[src/rtl/cache_pkg.sv]
// Shared cache definitions: word geometry, write-back FSM states and line alignment.
package cache_pkg;

  localparam int unsigned WORD_SIZE      = 32;
  localparam int unsigned BYTE_BITS      = 2;
  localparam int unsigned WORDS_PER_LINE = 8;

  typedef enum logic [1:0] {IDLE, WRITE, DONE} wb_state_t;

  // Clears the byte-in-line offset bits; words must be a power of two.
  function automatic logic [WORD_SIZE-1:0] line_base(input logic [WORD_SIZE-1:0] addr,
                                                     input int unsigned words = WORDS_PER_LINE);
    logic [WORD_SIZE-1:0] span;
    span = WORD_SIZE'(words) << BYTE_BITS;
    return addr & ~(span - WORD_SIZE'(1));
  endfunction

endpackage

[src/rtl/cache_line_addr_gen.sv]
// Word counter for a cache line with byte-address generation and a last-word flag.
module cache_line_addr_gen
  import cache_pkg::*;
#(
  parameter int unsigned WORD_SIZE      = cache_pkg::WORD_SIZE,
  parameter int unsigned WORDS_PER_LINE = cache_pkg::WORDS_PER_LINE
) (
  input  logic                              clk,
  input  logic                              clr_n,
  input  logic                              clear,
  input  logic                              inc,
  input  logic [WORD_SIZE-1:0]              base,
  output logic [$clog2(WORDS_PER_LINE)-1:0] count,
  output logic [WORD_SIZE-1:0]              addr,
  output logic                              last
);

  localparam int unsigned CntW = $clog2(WORDS_PER_LINE);

  logic [CntW-1:0] count_q;

  always_ff @(posedge clk or negedge clr_n) begin
    if (!clr_n) begin
      count_q <= '0;
    end else if (clear) begin
      count_q <= '0;
    end else if (inc) begin
      count_q <= count_q + CntW'(1);
    end
  end

  // Base is line-aligned, so the offset never carries out of the line.
  assign count = count_q;
  assign addr  = base + (WORD_SIZE'(count_q) << BYTE_BITS);
  assign last  = (count_q == CntW'(WORDS_PER_LINE - 1));

endmodule

[src/rtl/cache_line_writer.sv]
// Write-back serializer: captures a dirty line in one cycle and writes it to memory
// one word per accepted transfer at incrementing word addresses.
module cache_line_writer
  import cache_pkg::*;
#(
  parameter int unsigned WORD_SIZE      = cache_pkg::WORD_SIZE,
  parameter int unsigned WORDS_PER_LINE = cache_pkg::WORDS_PER_LINE
) (
  input  logic                                clk,
  input  logic                                clr_n,
  input  logic                                start,
  input  logic [WORD_SIZE-1:0]                line_addr_i,
  input  logic [WORD_SIZE*WORDS_PER_LINE-1:0] line_i,
  output logic                                mem_we,
  output logic [WORD_SIZE-1:0]                mem_addr,
  output logic [WORD_SIZE-1:0]                mem_data,
  input  logic                                mem_ready,
  output logic                                busy,
  output logic                                done
);

  localparam int unsigned CntW = $clog2(WORDS_PER_LINE);

  wb_state_t            state_q;
  logic [WORD_SIZE-1:0] line_q [WORDS_PER_LINE];
  logic [WORD_SIZE-1:0] base_q;
  logic [WORD_SIZE-1:0] word_addr;
  logic [CntW-1:0]      count;
  logic                 last;
  logic                 capture;
  logic                 accept;

  assign capture = (state_q == IDLE) && start;
  assign accept  = (state_q == WRITE) && mem_ready;

  cache_line_addr_gen #(
    .WORD_SIZE      (WORD_SIZE),
    .WORDS_PER_LINE (WORDS_PER_LINE)
  ) u_addr_gen (
    .clk   (clk),
    .clr_n (clr_n),
    .clear (capture),
    .inc   (accept && !last),
    .base  (base_q),
    .count (count),
    .addr  (word_addr),
    .last  (last)
  );

  // Line buffer and base are only meaningful while mem_we is high, so no reset.
  always_ff @(posedge clk) begin
    if (capture) begin
      base_q <= line_base(line_addr_i, WORDS_PER_LINE);
      for (int k = 0; k < WORDS_PER_LINE; k++) begin
        line_q[k] <= line_i[k*WORD_SIZE +: WORD_SIZE];
      end
    end
  end

  always_ff @(posedge clk or negedge clr_n) begin
    if (!clr_n) begin
      state_q <= IDLE;
      mem_we  <= 1'b0;
      busy    <= 1'b0;
      done    <= 1'b0;
    end else begin
      unique case (state_q)
        IDLE: begin
          if (start) begin
            state_q <= WRITE;
            mem_we  <= 1'b1;
            busy    <= 1'b1;
          end
        end
        WRITE: begin
          if (mem_ready && last) begin
            state_q <= DONE;
            mem_we  <= 1'b0;
            done    <= 1'b1;
          end
        end
        DONE: begin
          state_q <= IDLE;
          done    <= 1'b0;
          busy    <= 1'b0;
        end
        default: begin
          state_q <= IDLE;
          mem_we  <= 1'b0;
          busy    <= 1'b0;
          done    <= 1'b0;
        end
      endcase
    end
  end

  assign mem_addr = mem_we ? word_addr : '0;
  assign mem_data = mem_we ? line_q[count] : '0;

endmodule

[config.mk]
export PLATFORM = ihp-sg13g2
export DESIGN_NAME = cache_line_writer
export DESIGN_NICKNAME = d
export VERILOG_FILES = /design/src/rtl/cache_pkg.sv /design/src/rtl/cache_line_addr_gen.sv /design/src/rtl/cache_line_writer.sv
export SDC_FILE = /design/constraint.sdc
export NUM_CORES = 1
export LEC_CHECK = 0
export BUFFER_PORTS_ARGS = -buffer_cell sg13g2_buf_2
export CORE_AREA = 20 20 255 281
export DETAILED_ROUTE_END_ITERATION = 12
export DIE_AREA = 0 0 275 301
export PLACE_DENSITY = 0.65
export SLEW_MARGIN = 20
export SYNTH_ARGS = -nofsm -noshare
export SYNTH_HDL_FRONTEND = slang
export SYNTH_SLANG_ARGS = --single-unit
[constraint.sdc]
create_clock -name clk -period 1.1 [get_ports clk]
set_input_delay 0.165 -clock clk [delete_from_list [all_inputs] [get_ports clk]]
set_output_delay 0.165 -clock clk [all_outputs]
set_load 0.05 [all_outputs]
==> results of run 1 <==
## worst paths after layout
kind	from	to	slack (ps)	depth (start not counted)
setup / recovery	u_addr_gen.count[2]$_DFFE_PN0P_	mem_data[15]	-320	7
hold / removal	line_i[148]	line_q[4][20]$_DFFE_PP_	50	2
setup reg to reg	state_q[1]$_DFFE_PN0P_	line_q[2][11]$_DFFE_PP_	60	6
hold reg to reg	state_q[1]$_DFFE_PN0P_	done$_DFFE_PN0P_	270	1
max in group asynchronous	clr_n	state_q[1]$_DFFE_PN0P_	960	1
min in group asynchronous	clr_n	done$_DFFE_PN0P_	120	1
## cells by family after synthesis
logic type             after synthesis  share of synthesized area, %
muxes                              379                          29.9
DFF                                291                          56.7
and+or+nand+nor                    143                          4.75
buffers and inverters               75                          7.23
AOI/OAI and AO/OA                   39                          1.44
other                                2                        0.0577
## where the power goes
group          switching, µW  internal (µW)
logic                   8950          12700
clock network           3120           5990
registers               1810          21600
total                  13900          40300
## routing by layer
layer | vias up | global-route usage, %
Metal1 | 4865 | -
Metal2 | 3964 | 20.4
Metal3 | 70 | 13.3
Metal4 | 0 | 0
Metal5 | - | 0
## cell usage in the layout, fill, tap and decap left out, drive strengths merged
cell / count
o21ai: 36
nand3b: 1
nor2: 64
dfrbpq: 291
nand3: 1
nand2: 3
a21oi: 1
or4: 1
tielo: 2
a221oi: 1
or2: 1
and2: 33
mux2: 347
dlygate4sd3: 13
nand2b: 1
nand4: 1
tiehi: 283
and3: 1
a21o: 1
inv: 6
nor3: 34
buf: 534
nor2b: 2
mux4: 32
## sequential cells by signal, summed over array words and instances (netlist names)
| register | flops |
|---|---|
| line_q | 256 |
| base_q | 27 |
| u_addr_gen.count | 3 |
| state_q | 2 |
| busy | 1 |
| done | 1 |
| mem_we | 1 |
## cell type report
| type | instances | area share, % |
|---|---|---|
| flip-flops and latches | 291 | 40.8 |
| multi-input cells | 561 | 26.9 |
| repair buffers | 497 | 20.3 |
| clock buffers | 50 | 5.93 |
| tie cells | 285 | 5.92 |
| inverters | 6 | 0.0987 |
## per-stage QoR
stage / total power [µW] / hold WS [ps] / utilization, % / cell area (µm²) / cells
finish: 54200 / 45.1 / 57.9 / 34900 / 1690
global placement: 41400 / 282 / 51.6 / 31100 / 1616
global route: 56300 / 0.634 / 57.9 / 34900 / 1690
floorplan: 36200 / 260 / - / 27500 / 1212
detailed placement: 41600 / 281 / 51.6 / 31100 / 1616
CTS: 54000 / 0.244 / 57.3 / 34600 / 1680
## repair_timing
| action | CTS | global route |
|---|---|---|
| hold buffers | 8 | 5 |
| hold endpoints to repair | 8 | 5 |
| setup buffers | 6 | 6 |
| setup endpoints to repair | 64 | 89 |
| resized for setup | 162 | 39 |
| pin swaps | 15 | 26 |
==> key figures, run 1 <==
Drt
  – Via-per-instance ratio: 5.27
  – Detail Route Antenna Nets: 0
  – Vias after detailed routing: 8,899
  – DRC: 0
  – Wire per inst: 31.5 µm
  – WL Metal3: 23,500 µm
  – DR iter-0 viols: 264
  – DRT Wirelength: 53,200 µm
  – Highest Signal Layer: Metal4
  – Drt pass-1 iters: 6
  – Metal2 WL: 29,300 µm
  – Metal4 WL: 420 µm

Place
  – HPWL after detailed placement: 42,900 µm
  – Dpl ws: -150 ps
  – IO buf count: 351
  – GPL Wtd Cong: 0.549

Die
  – Core ar.: 60,300 µm²
  – Well Taps: 0
  – Die X: 275 µm
  – IO Count: 359
  – Die ar.: 82,800 µm²
  – FP Rows: 68
  – Die Ht: 301 µm
  – Starting Density: 41.7%

Timing
  – Slew Viols, Final: 0
  – F_max: 0.702 GHz
  – Final setup margin: -324 ps
  – Hold Fails Final Rpt: 0
  – Minimum clock period: 1420 ps
  – Slew @ Worst Pin: 235 ps
  – Pins over their fanout limit: 0
  – RSZ-0062 raised after global routing: true
  – Final setup violation count: 58
  – Setup TNS: -9680 ps
  – Period utilisation layout: 129%
  – Worst relative slew slack: 90.6%
  – Clock skew: 7.67 ps

Global routing
  – Global Route Usage Sum: 8.23%
  – First-pass GRT wire length: 76,700 µm
  – Antenna violations before repair: 0
  – Vias in the first global route: 9,975
  – Grt ovf: 0
  – Largest net degree at the start of global routing: 9

Critical path
  – CP startpoint kind: flop
  – WS Path Type: flop to primary output
  – Crit path max-delay family: buffers and inverters
  – Critical-path top delay cell: dfrbpq_2
  – Max incr delay on CP: 220 ps
  – Worst Path Required: 940 ps
  – Setup crit end kind: primary output
  – Critical-path cell list: buf_16 > buf_16 > buf_8 > mux2_1 > nor2_2 > nor3_2 > buf_8
  – Crit path DAT: 1260 ps
  – CP bufs+invs: 4
  – Critical path fanouts, max: 8

Clock tree
  – TritonCTS Buffers: 46
  – Clock transition at path regs: 30 ps
  – TritonCTS clock tree: built
  – Clk root buf: buf_8
  – Clk Latency, worst-skew pair: 310 ps
  – TritonCTS Sinks: 291
  – CTS Buffer Depth: 3
  – H-tree levels: 3

Synthesis
  – Post-synth top area cell: dfrbpq_1
  – Syn Area/Cell: 27.1 µm²
  – Post-synth cell types: 30
  – Most common cell in the netlist: mux2_1
  – Yosys top cell area share: 56.7%
  – Ys flop type: dfrbpq_1
  – Seq cells post-synth: 291
  – Sequential cell area fraction in the yosys report: 56.7%
  – Syn. warnings: 1
  – Largest cells by area after synthesis: dfrbpq_1, mux2_1, buf_16, mux4_1, nor2_1
  – Gate Count Post-Synth: 929
  – Post-Synthesis Cell Area: 25,200 µm²
  – Synth top cells by count: mux2_1, dfrbpq_1, nor2_1, o21ai_1, nor3_1

Final layout
  – N_diodes: 0
  – Post-layout nets: 1,980
  – Area delta synth->final: 38.8%
  – Layout cell share with drive strength beyond 1: 34.0%
  – Multi-input gate area: 9380 µm²
  – Sequential standard cell area: 14,300 µm²
  – Number of fill cells: 2,947

Power
  – Maximum VDD drop: 0.0236 V
  – PwrDens: 1550 nW/µm²
  – Leak Pwr: 1.93 µW

Run status
  – Status: complete, but fails checks
  – Violated checks: negative setup slack

Flow run
  – Max Cap Viol: 0

Worst hold path
  – Hold WC Path Type: input port to flop
No activity file was read; power rests on OpenSTA's default activity.
==> run 2, diff against run 1 <==
--- a/config.mk
+++ b/config.mk
@@ -10,7 +10,8 @@
 export DETAILED_ROUTE_END_ITERATION = 12
 export DIE_AREA = 0 0 275 301
 export PLACE_DENSITY = 0.65
-export SLEW_MARGIN = 20
+export RECOVER_POWER = 50
+export SLEW_MARGIN = 30
 export SYNTH_ARGS = -nofsm -noshare
 export SYNTH_HDL_FRONTEND = slang
 export SYNTH_SLANG_ARGS = --single-unit
==> key figures, run 2 (synthesis results as in run 1) <==
Power
  – PwrDens: 1550 nW/µm² (about the same)
  – Maximum VDD drop: 0.0236 V (about the same)
  – Clock power share: 16.8% (about the same)
  – Part of the power in combinational logic: 39.9% (about the same)
  – Seq pwr share: 43.3% (about the same)
  – Leak Pwr: 1.93 µW (about the same)
  – Switch share: 25.6% (about the same)
  – Total Power: 54,100 µW (-0.12%)
  – Power Internal: 40,200 µW (-0.15%)
  – Net Sw Power: 13,900 µW (about the same)

Drt
  – Detail Route Antenna Nets: 0 (unchanged)
  – Wire per inst: 31.5 µm (about the same)
  – Vias after detailed routing: 8,893 (-0.067%)
  – DRC: 0 (unchanged)
  – Metal2 WL: 29,400 µm (+0.32%)
  – DR iter-0 viols: 272 (+3.0%)
  – DRT Wirelength: 53,200 µm (about the same)
  – Via-per-instance ratio: 5.26 (about the same)
  – WL Metal3: 23,400 µm (about the same)
  – Metal4 WL: 375 µm (-11%)
  – Drt pass-1 iters: 6 (unchanged)

Global routing
  – Largest net degree at the start of global routing: 9 (unchanged)
  – Grt ovf: 0 (unchanged)
  – Global Route Usage Sum: 8.23% (unchanged)
  – First-pass GRT wire length: 76,700 µm (unchanged)
  – Vias in the first global route: 9,975 (unchanged)
  – Antenna violations before repair: 0 (unchanged)

Die
  – IO Count: 359 (unchanged)
  – Well Taps: 0 (unchanged)
  – Die ar.: 82,800 µm² (unchanged)
  – Die Ht: 301 µm (unchanged)
  – FP Rows: 68 (unchanged)
  – Core ar.: 60,300 µm² (unchanged)
  – Die X: 275 µm (unchanged)
  – Starting Density: 41.7% (unchanged)

Final layout
  – Most common cell after layout, fill and taps aside: mux2_1
  – Layout cell share with drive strength beyond 1: 33.6% (-0.36 points)
  – Max FFs per register: 256 (unchanged)
  – Fin util: 57.8% (-0.11 points)
  – Area delta synth->final: 38.5%
  – Multi-input gate area: 9380 µm² (about the same)
  – Final instance area: 34,900 µm² (-0.18%)
  – Top reg by flops: line_q
  – Post-layout nets: 1,980 (unchanged)
  – Most frequent cells in the layout: mux2_1, buf_2, dfrbpq_1
  – N_diodes: 0 (unchanged)
  – Layout Cells excl Fill: 1,690 (unchanged)
  – Number of fill cells: 2,957 (+0.34%)
  – Sequential standard cell area: 14,300 µm² (unchanged)

Timing
  – Worst relative slew slack: 88.9% (-1.8 points)
  – Clock skew: 7.48 ps (-0.195 ps)
  – Minimum clock period: 1430 ps (+2.22 ps)
  – Final setup violation count: 254 (+340%)
  – Final setup margin: -326 ps (-2.22 ps)
  – Pins over their fanout limit: 0 (unchanged)
  – Period utilisation layout: 130% (+0.20 points)
  – Fin Hold WS: 45.0 ps (-0.0995 ps)
  – RSZ-0062 raised after global routing: true
  – Slew @ Worst Pin: 279 ps (+44.2 ps)
  – F_max: 0.701 GHz (-0.16%)
  – Hold Fails Final Rpt: 0 (unchanged)
  – Slew Viols, Final: 0 (unchanged)

Clock tree
  – Clk root buf: buf_8
  – TritonCTS clock tree: built
  – Clock transition at path regs: 30 ps (about the same)
  – Clk Latency, worst-skew pair: 310 ps (about the same)
  – CTS Buffer Depth: 3 (unchanged)
  – TritonCTS Buffers: 46 (unchanged)
  – H-tree levels: 3 (unchanged)
  – TritonCTS Sinks: 291 (unchanged)

Worst hold path
  – Hold WC Path Type: input port to flop

Flow run
  – Max Cap Viol: 0 (unchanged)

Critical path
  – WS Path Type: flop to primary output
  – CP startpoint kind: flop
  – Worst Path Required: 940 ps (about the same)
  – Flop-to-flop setup slack: -150 ps (-210 ps)
  – Crit path DAT: 1260 ps (about the same)
  – Critical path fanouts, max: 8 (unchanged)
  – Setup crit end kind: primary output

Run status
  – Status: complete, but fails checks
  – Violated checks: negative setup slack

Place
  – IO buf count: 351 (unchanged)
  – Cells after DPL: 1,616 (unchanged)
  – HPWL after detailed placement: 42,900 µm (unchanged)
  – GPL Wtd Cong: 0.549 (unchanged)
  – Placed inst area: 31,100 µm² (unchanged)
## run 2: layer usage
layer | track usage, % | part of all wire (%)
Metal2 | 20.4 | 55
Metal3 | 13.3 | 44
Metal4 | 0 | 0.70
Metal5 | 0 | 0
## run 2: layout make-up
class / instances / area share [%]
Tie cell: 285 / 5.93
Multi-Input combinational cell: 561 / 26.9
Timing Repair Buffer: 497 / 20.2
Sequential cell: 291 / 40.9
Inverter: 6 / 0.0937
Clock buffer: 50 / 5.94
## run 2: worst max-delay path: stages, from the launching register on
cell,delay (ps)
dfrbpq_2,220
buf_16,110
buf_16,80
buf_8,70
mux2_1,150
nor2_2,40
nor3_2,140
buf_8,130
## run 2: power groups by stage
stage	registers (µW)	clock network, µW	logic, µW
finish	23400	9110	21600
global route	23900	9580	22800
detailed placement	23600	0	18100
global placement	23400	0	18000
CTS	23500	9230	21300
floorplan	22900	0	13300
## run 2: final timing paths
check	from	endpoint	depth (start not counted)
max	u_addr_gen.count[2]$_DFFE_PN0P_	mem_data[15]	7
min	line_i[97]	line_q[3][1]$_DFFE_PP_	2
max reg2reg	state_q[0]$_DFFE_PN0P_	line_q[2][11]$_DFFE_PP_	6
min reg2reg	state_q[1]$_DFFE_PN0P_	done$_DFFE_PN0P_	1
max in group asynchronous	clr_n	state_q[1]$_DFFE_PN0P_	1
min in group asynchronous	clr_n	done$_DFFE_PN0P_	1
## run 2: through the flow
| stage | setup TNS, ps | setup WS, ps |
|---|---|---|
| floorplan | 0 | 5.18 |
| global placement | -2050 | -103 |
| detailed placement | -4200 | -150 |
| CTS | -13110 | -384 |
| global route | -55100 | -430 |
| finish | -22400 | -326 |
## run 2: repair_timing
item,4_1_cts,5_1_grt
setup buffers,6,6
pin swaps,15,26
hold endpoints to repair,8,5
setup endpoints to repair,64,89
hold buffers,8,5
resized for setup,162,39
==> run 3, diff against run 2 <==
--- a/config.mk
+++ b/config.mk
@@ -9,8 +9,9 @@
 export CORE_AREA = 20 20 255 281
 export DETAILED_ROUTE_END_ITERATION = 12
 export DIE_AREA = 0 0 275 301
-export PLACE_DENSITY = 0.65
+export PLACE_DENSITY_LB_ADDON = 0.05
 export RECOVER_POWER = 50
+export SETUP_SLACK_MARGIN = 0.4
 export SLEW_MARGIN = 30
 export SYNTH_ARGS = -nofsm -noshare
 export SYNTH_HDL_FRONTEND = slang
==> constraint.sdc (replaced) <==
create_clock -name clk -period 1.38 [get_ports clk]
set_input_delay 0.207 -clock clk [delete_from_list [all_inputs] [get_ports clk]]
set_output_delay 0.207 -clock clk [all_outputs]
set_load 0.05 [all_outputs]
==> key figures, run 3 (synthesis results as in run 1) <==
Timing
  – Slew Viols, Final: 0 (unchanged)
  – Worst relative slew slack: 89.8% (+0.88 points)
  – Pins over their fanout limit: 0 (unchanged)
  – Fin Hold WS: 86.6 ps (+41.5 ps)
  – Hold Fails Final Rpt: 0 (unchanged)
  – F_max: 0.672 GHz
  – Minimum clock period: 1490 ps
  – Period utilisation layout: 108%
  – Final setup margin: -107 ps (+219 ps)
  – Slew @ Worst Pin: 257 ps (-22.0 ps)
  – Clock skew: 8.89 ps (+1.42 ps)
  – RSZ-0062 raised after global routing: true
  – Final setup violation count: 31 (-88%)

Power
  – Switch share: 25.7% (+0.092 points)
  – Leak Pwr: 1.86 µW (-3.9%)
  – Clock power share: 16.4% (-0.4 points)
  – Seq pwr share: 41.9% (-1.4 points)
  – Total Power: 44,500 µW (-18%)
  – Power Internal: 33,100 µW (-18%)
  – Net Sw Power: 11,500 µW (-17%)
  – Maximum VDD drop: 0.0121 V (-49%)
  – Part of the power in combinational logic: 41.7% (+1.8 points)
  – PwrDens: 1210 nW/µm² (-22%)

Drt
  – DRT Wirelength: 55,200 µm (+3.8%)
  – DR iter-0 viols: 300 (+10%)
  – Detail Route Antenna Nets: 0 (unchanged)
  – DRC: 0 (unchanged)
  – Drt pass-1 iters: 4 (-2)
  – Vias after detailed routing: 8,725 (-1.9%)
  – Wire per inst: 32.2 µm (+2.4%)
  – Via-per-instance ratio: 5.09 (-3.2%)

Flow run
  – Max Cap Viol: 0 (unchanged)

Global routing
  – First-pass GRT wire length: 79,200 µm (+3.2%)
  – Global Route Usage Sum: 8.61% (+0.38 points)
  – Antenna violations before repair: 0 (unchanged)
  – Grt ovf: 0 (unchanged)
  – Largest net degree at the start of global routing: 9 (unchanged)
  – Vias in the first global route: 10,100 (+1.5%)

Critical path
  – R2r startpoint: state_q[1]$_DFFE_PN0P_
  – Critical-path cell list: buf_16 > buf_16 > buf_8 > mux4_1 > nor2_2 > nor3_2 > buf_8
  – Critical path depth: 7 (unchanged)
  – Critical-path top delay cell: mux4_1
  – Crit path to: mem_data[15]
  – CP bufs+invs: 4 (unchanged)
  – CP startpoint kind: flop
  – Worst Path Required: 1170 ps (+230 ps)
  – Flop-to-flop setup slack: 10 ps (+160 ps)
  – Crit path max-delay family: buffers and inverters
  – R2R Path End: base_q[5]$_DFFE_PP_
  – CP startpoint: u_addr_gen.count[0]$_DFFE_PN0P_
  – WS Path Type: flop to primary output
  – Setup crit end kind: primary output
  – Worst Reg2Reg Path Length in Cells: 7 (+1)
  – Critical path fanouts, max: 8 (unchanged)
  – Max incr delay on CP: 220 ps (about the same)
  – Crit path DAT: 1280 ps (+20 ps)

Clock tree
  – TritonCTS clock tree: built
  – H-tree levels: 3 (unchanged)
  – Hold_buf cts: 0 (-8)
  – TritonCTS Buffers: 46 (unchanged)
  – CTS Buffer Depth: 3 (unchanged)
  – Clock transition at path regs: 30 ps (about the same)
  – Clk Latency, worst-skew pair: 310 ps (about the same)
  – Clk root buf: buf_8
  – TritonCTS Sinks: 291 (unchanged)

Final layout
  – Post-layout nets: 2,003 (+1.2%)
  – Area delta synth->final: 46.2%
  – Layout cell share with drive strength beyond 1: 35.1% (+1.5 points)
  – N_diodes: 0 (unchanged)
  – Most frequent cells in the layout: mux2_1, buf_2, dfrbpq_1
  – Top reg by flops: line_q
  – Most common cell after layout, fill and taps aside: mux2_1
  – Max FFs per register: 256 (unchanged)

Place
  – IO buf count: 351 (unchanged)
  – GPL Wtd Cong: 0.555 (+1.0%)
  – HPWL after detailed placement: 43,600 µm (+1.6%)

Run status
  – Status: complete, but fails checks
  – Violated checks: negative setup slack

Die
  – Core ar.: 60,300 µm² (unchanged)
  – Die X: 275 µm (unchanged)
  – Well Taps: 0 (unchanged)
  – IO Count: 359 (unchanged)
  – Die Ht: 301 µm (unchanged)
  – Die ar.: 82,800 µm² (unchanged)
  – FP Rows: 68 (unchanged)
  – Starting Density: 41.7% (unchanged)

Worst hold path
  – Hold WC Path Type: input port to flop
  – WHS Path Cells: 2 (unchanged)
-- run 3: worst min-delay path by stage --
stage / endpoint / slack, ps / start
finish: line_q[3][18]$_DFFE_PP_ / 90 / line_i[114]
CTS: line_q[4][0]$_DFFE_PP_ / 50 / line_i[128]
detailed placement: done$_DFFE_PN0P_ / 280 / state_q[1]$_DFFE_PN0P_
floorplan: done$_DFFE_PN0P_ / 260 / state_q[1]$_DFFE_PN0P_
global placement: done$_DFFE_PN0P_ / 270 / state_q[1]$_DFFE_PN0P_
global route: line_q[6][4]$_DFFE_PP_ / 30 / line_i[196]
-- run 3: stage by stage --
step           utilization [%]  instance area [µm²]  worst slack, ps  setup TNS, ps  cells
2_1_floorplan                -                27600              290              0   1212
3_3_place_gp              50.1                30200             61.6              0   1608
3_5_place_dp              50.1                30200            -62.9           -838   1609
4_1_cts                   59.4                35800             -169          -3520   1689
5_1_grt                   61.0                36800             -236          -7000   1713
6_report                  61.0                36800             -107          -1970   1713
-- run 3: cell type report --
class | instances | area, µm²
Timing Repair Buffer | 520 | 8920
Clock buffer | 50 | 2070
Multi-Input combinational cell | 561 | 9420
Tie cell | 285 | 2070
Fill cell | 2902 | 23500
Inverter | 6 | 38.1
Sequential cell | 291 | 14300
-- run 3: power by group through the flow --
stage / combinational (µW) / sequential, µW / clock (µW)
after global placement: 13700 / 18700 / 0
after CTS: 18000 / 18700 / 7400
final: 18600 / 18700 / 7290
after global routing: 19700 / 19000 / 7720
after detailed placement: 13700 / 18800 / 0
after floorplan: 10900 / 18200 / 0
-- run 3: metal layers --
metal,global-route usage (%),vias up,wire length [µm]
Metal1,-,4894,-
Metal2,19.9,3806,28600
Metal3,15.0,23,26400
Metal4,0,2,255
Metal5,0,-,6
-- run 3: what timing repair did --
item	in CTS	in global routing
pin swaps	47	27
endpoints found under the setup margin	335	324
gates resized for setup	358	78
endpoints found under the hold margin	0	0
setup buffers	30	24
cloned	0	0
-- run 3: worst reg2reg max path: stages, from the launching register on --
cell and delay [ps]:
dfrbpq_2 180, nor2b_1 80, and2_1 160, buf_1 90
buf_1 170, buf_1 280, buf_16 150, mux2_1 150
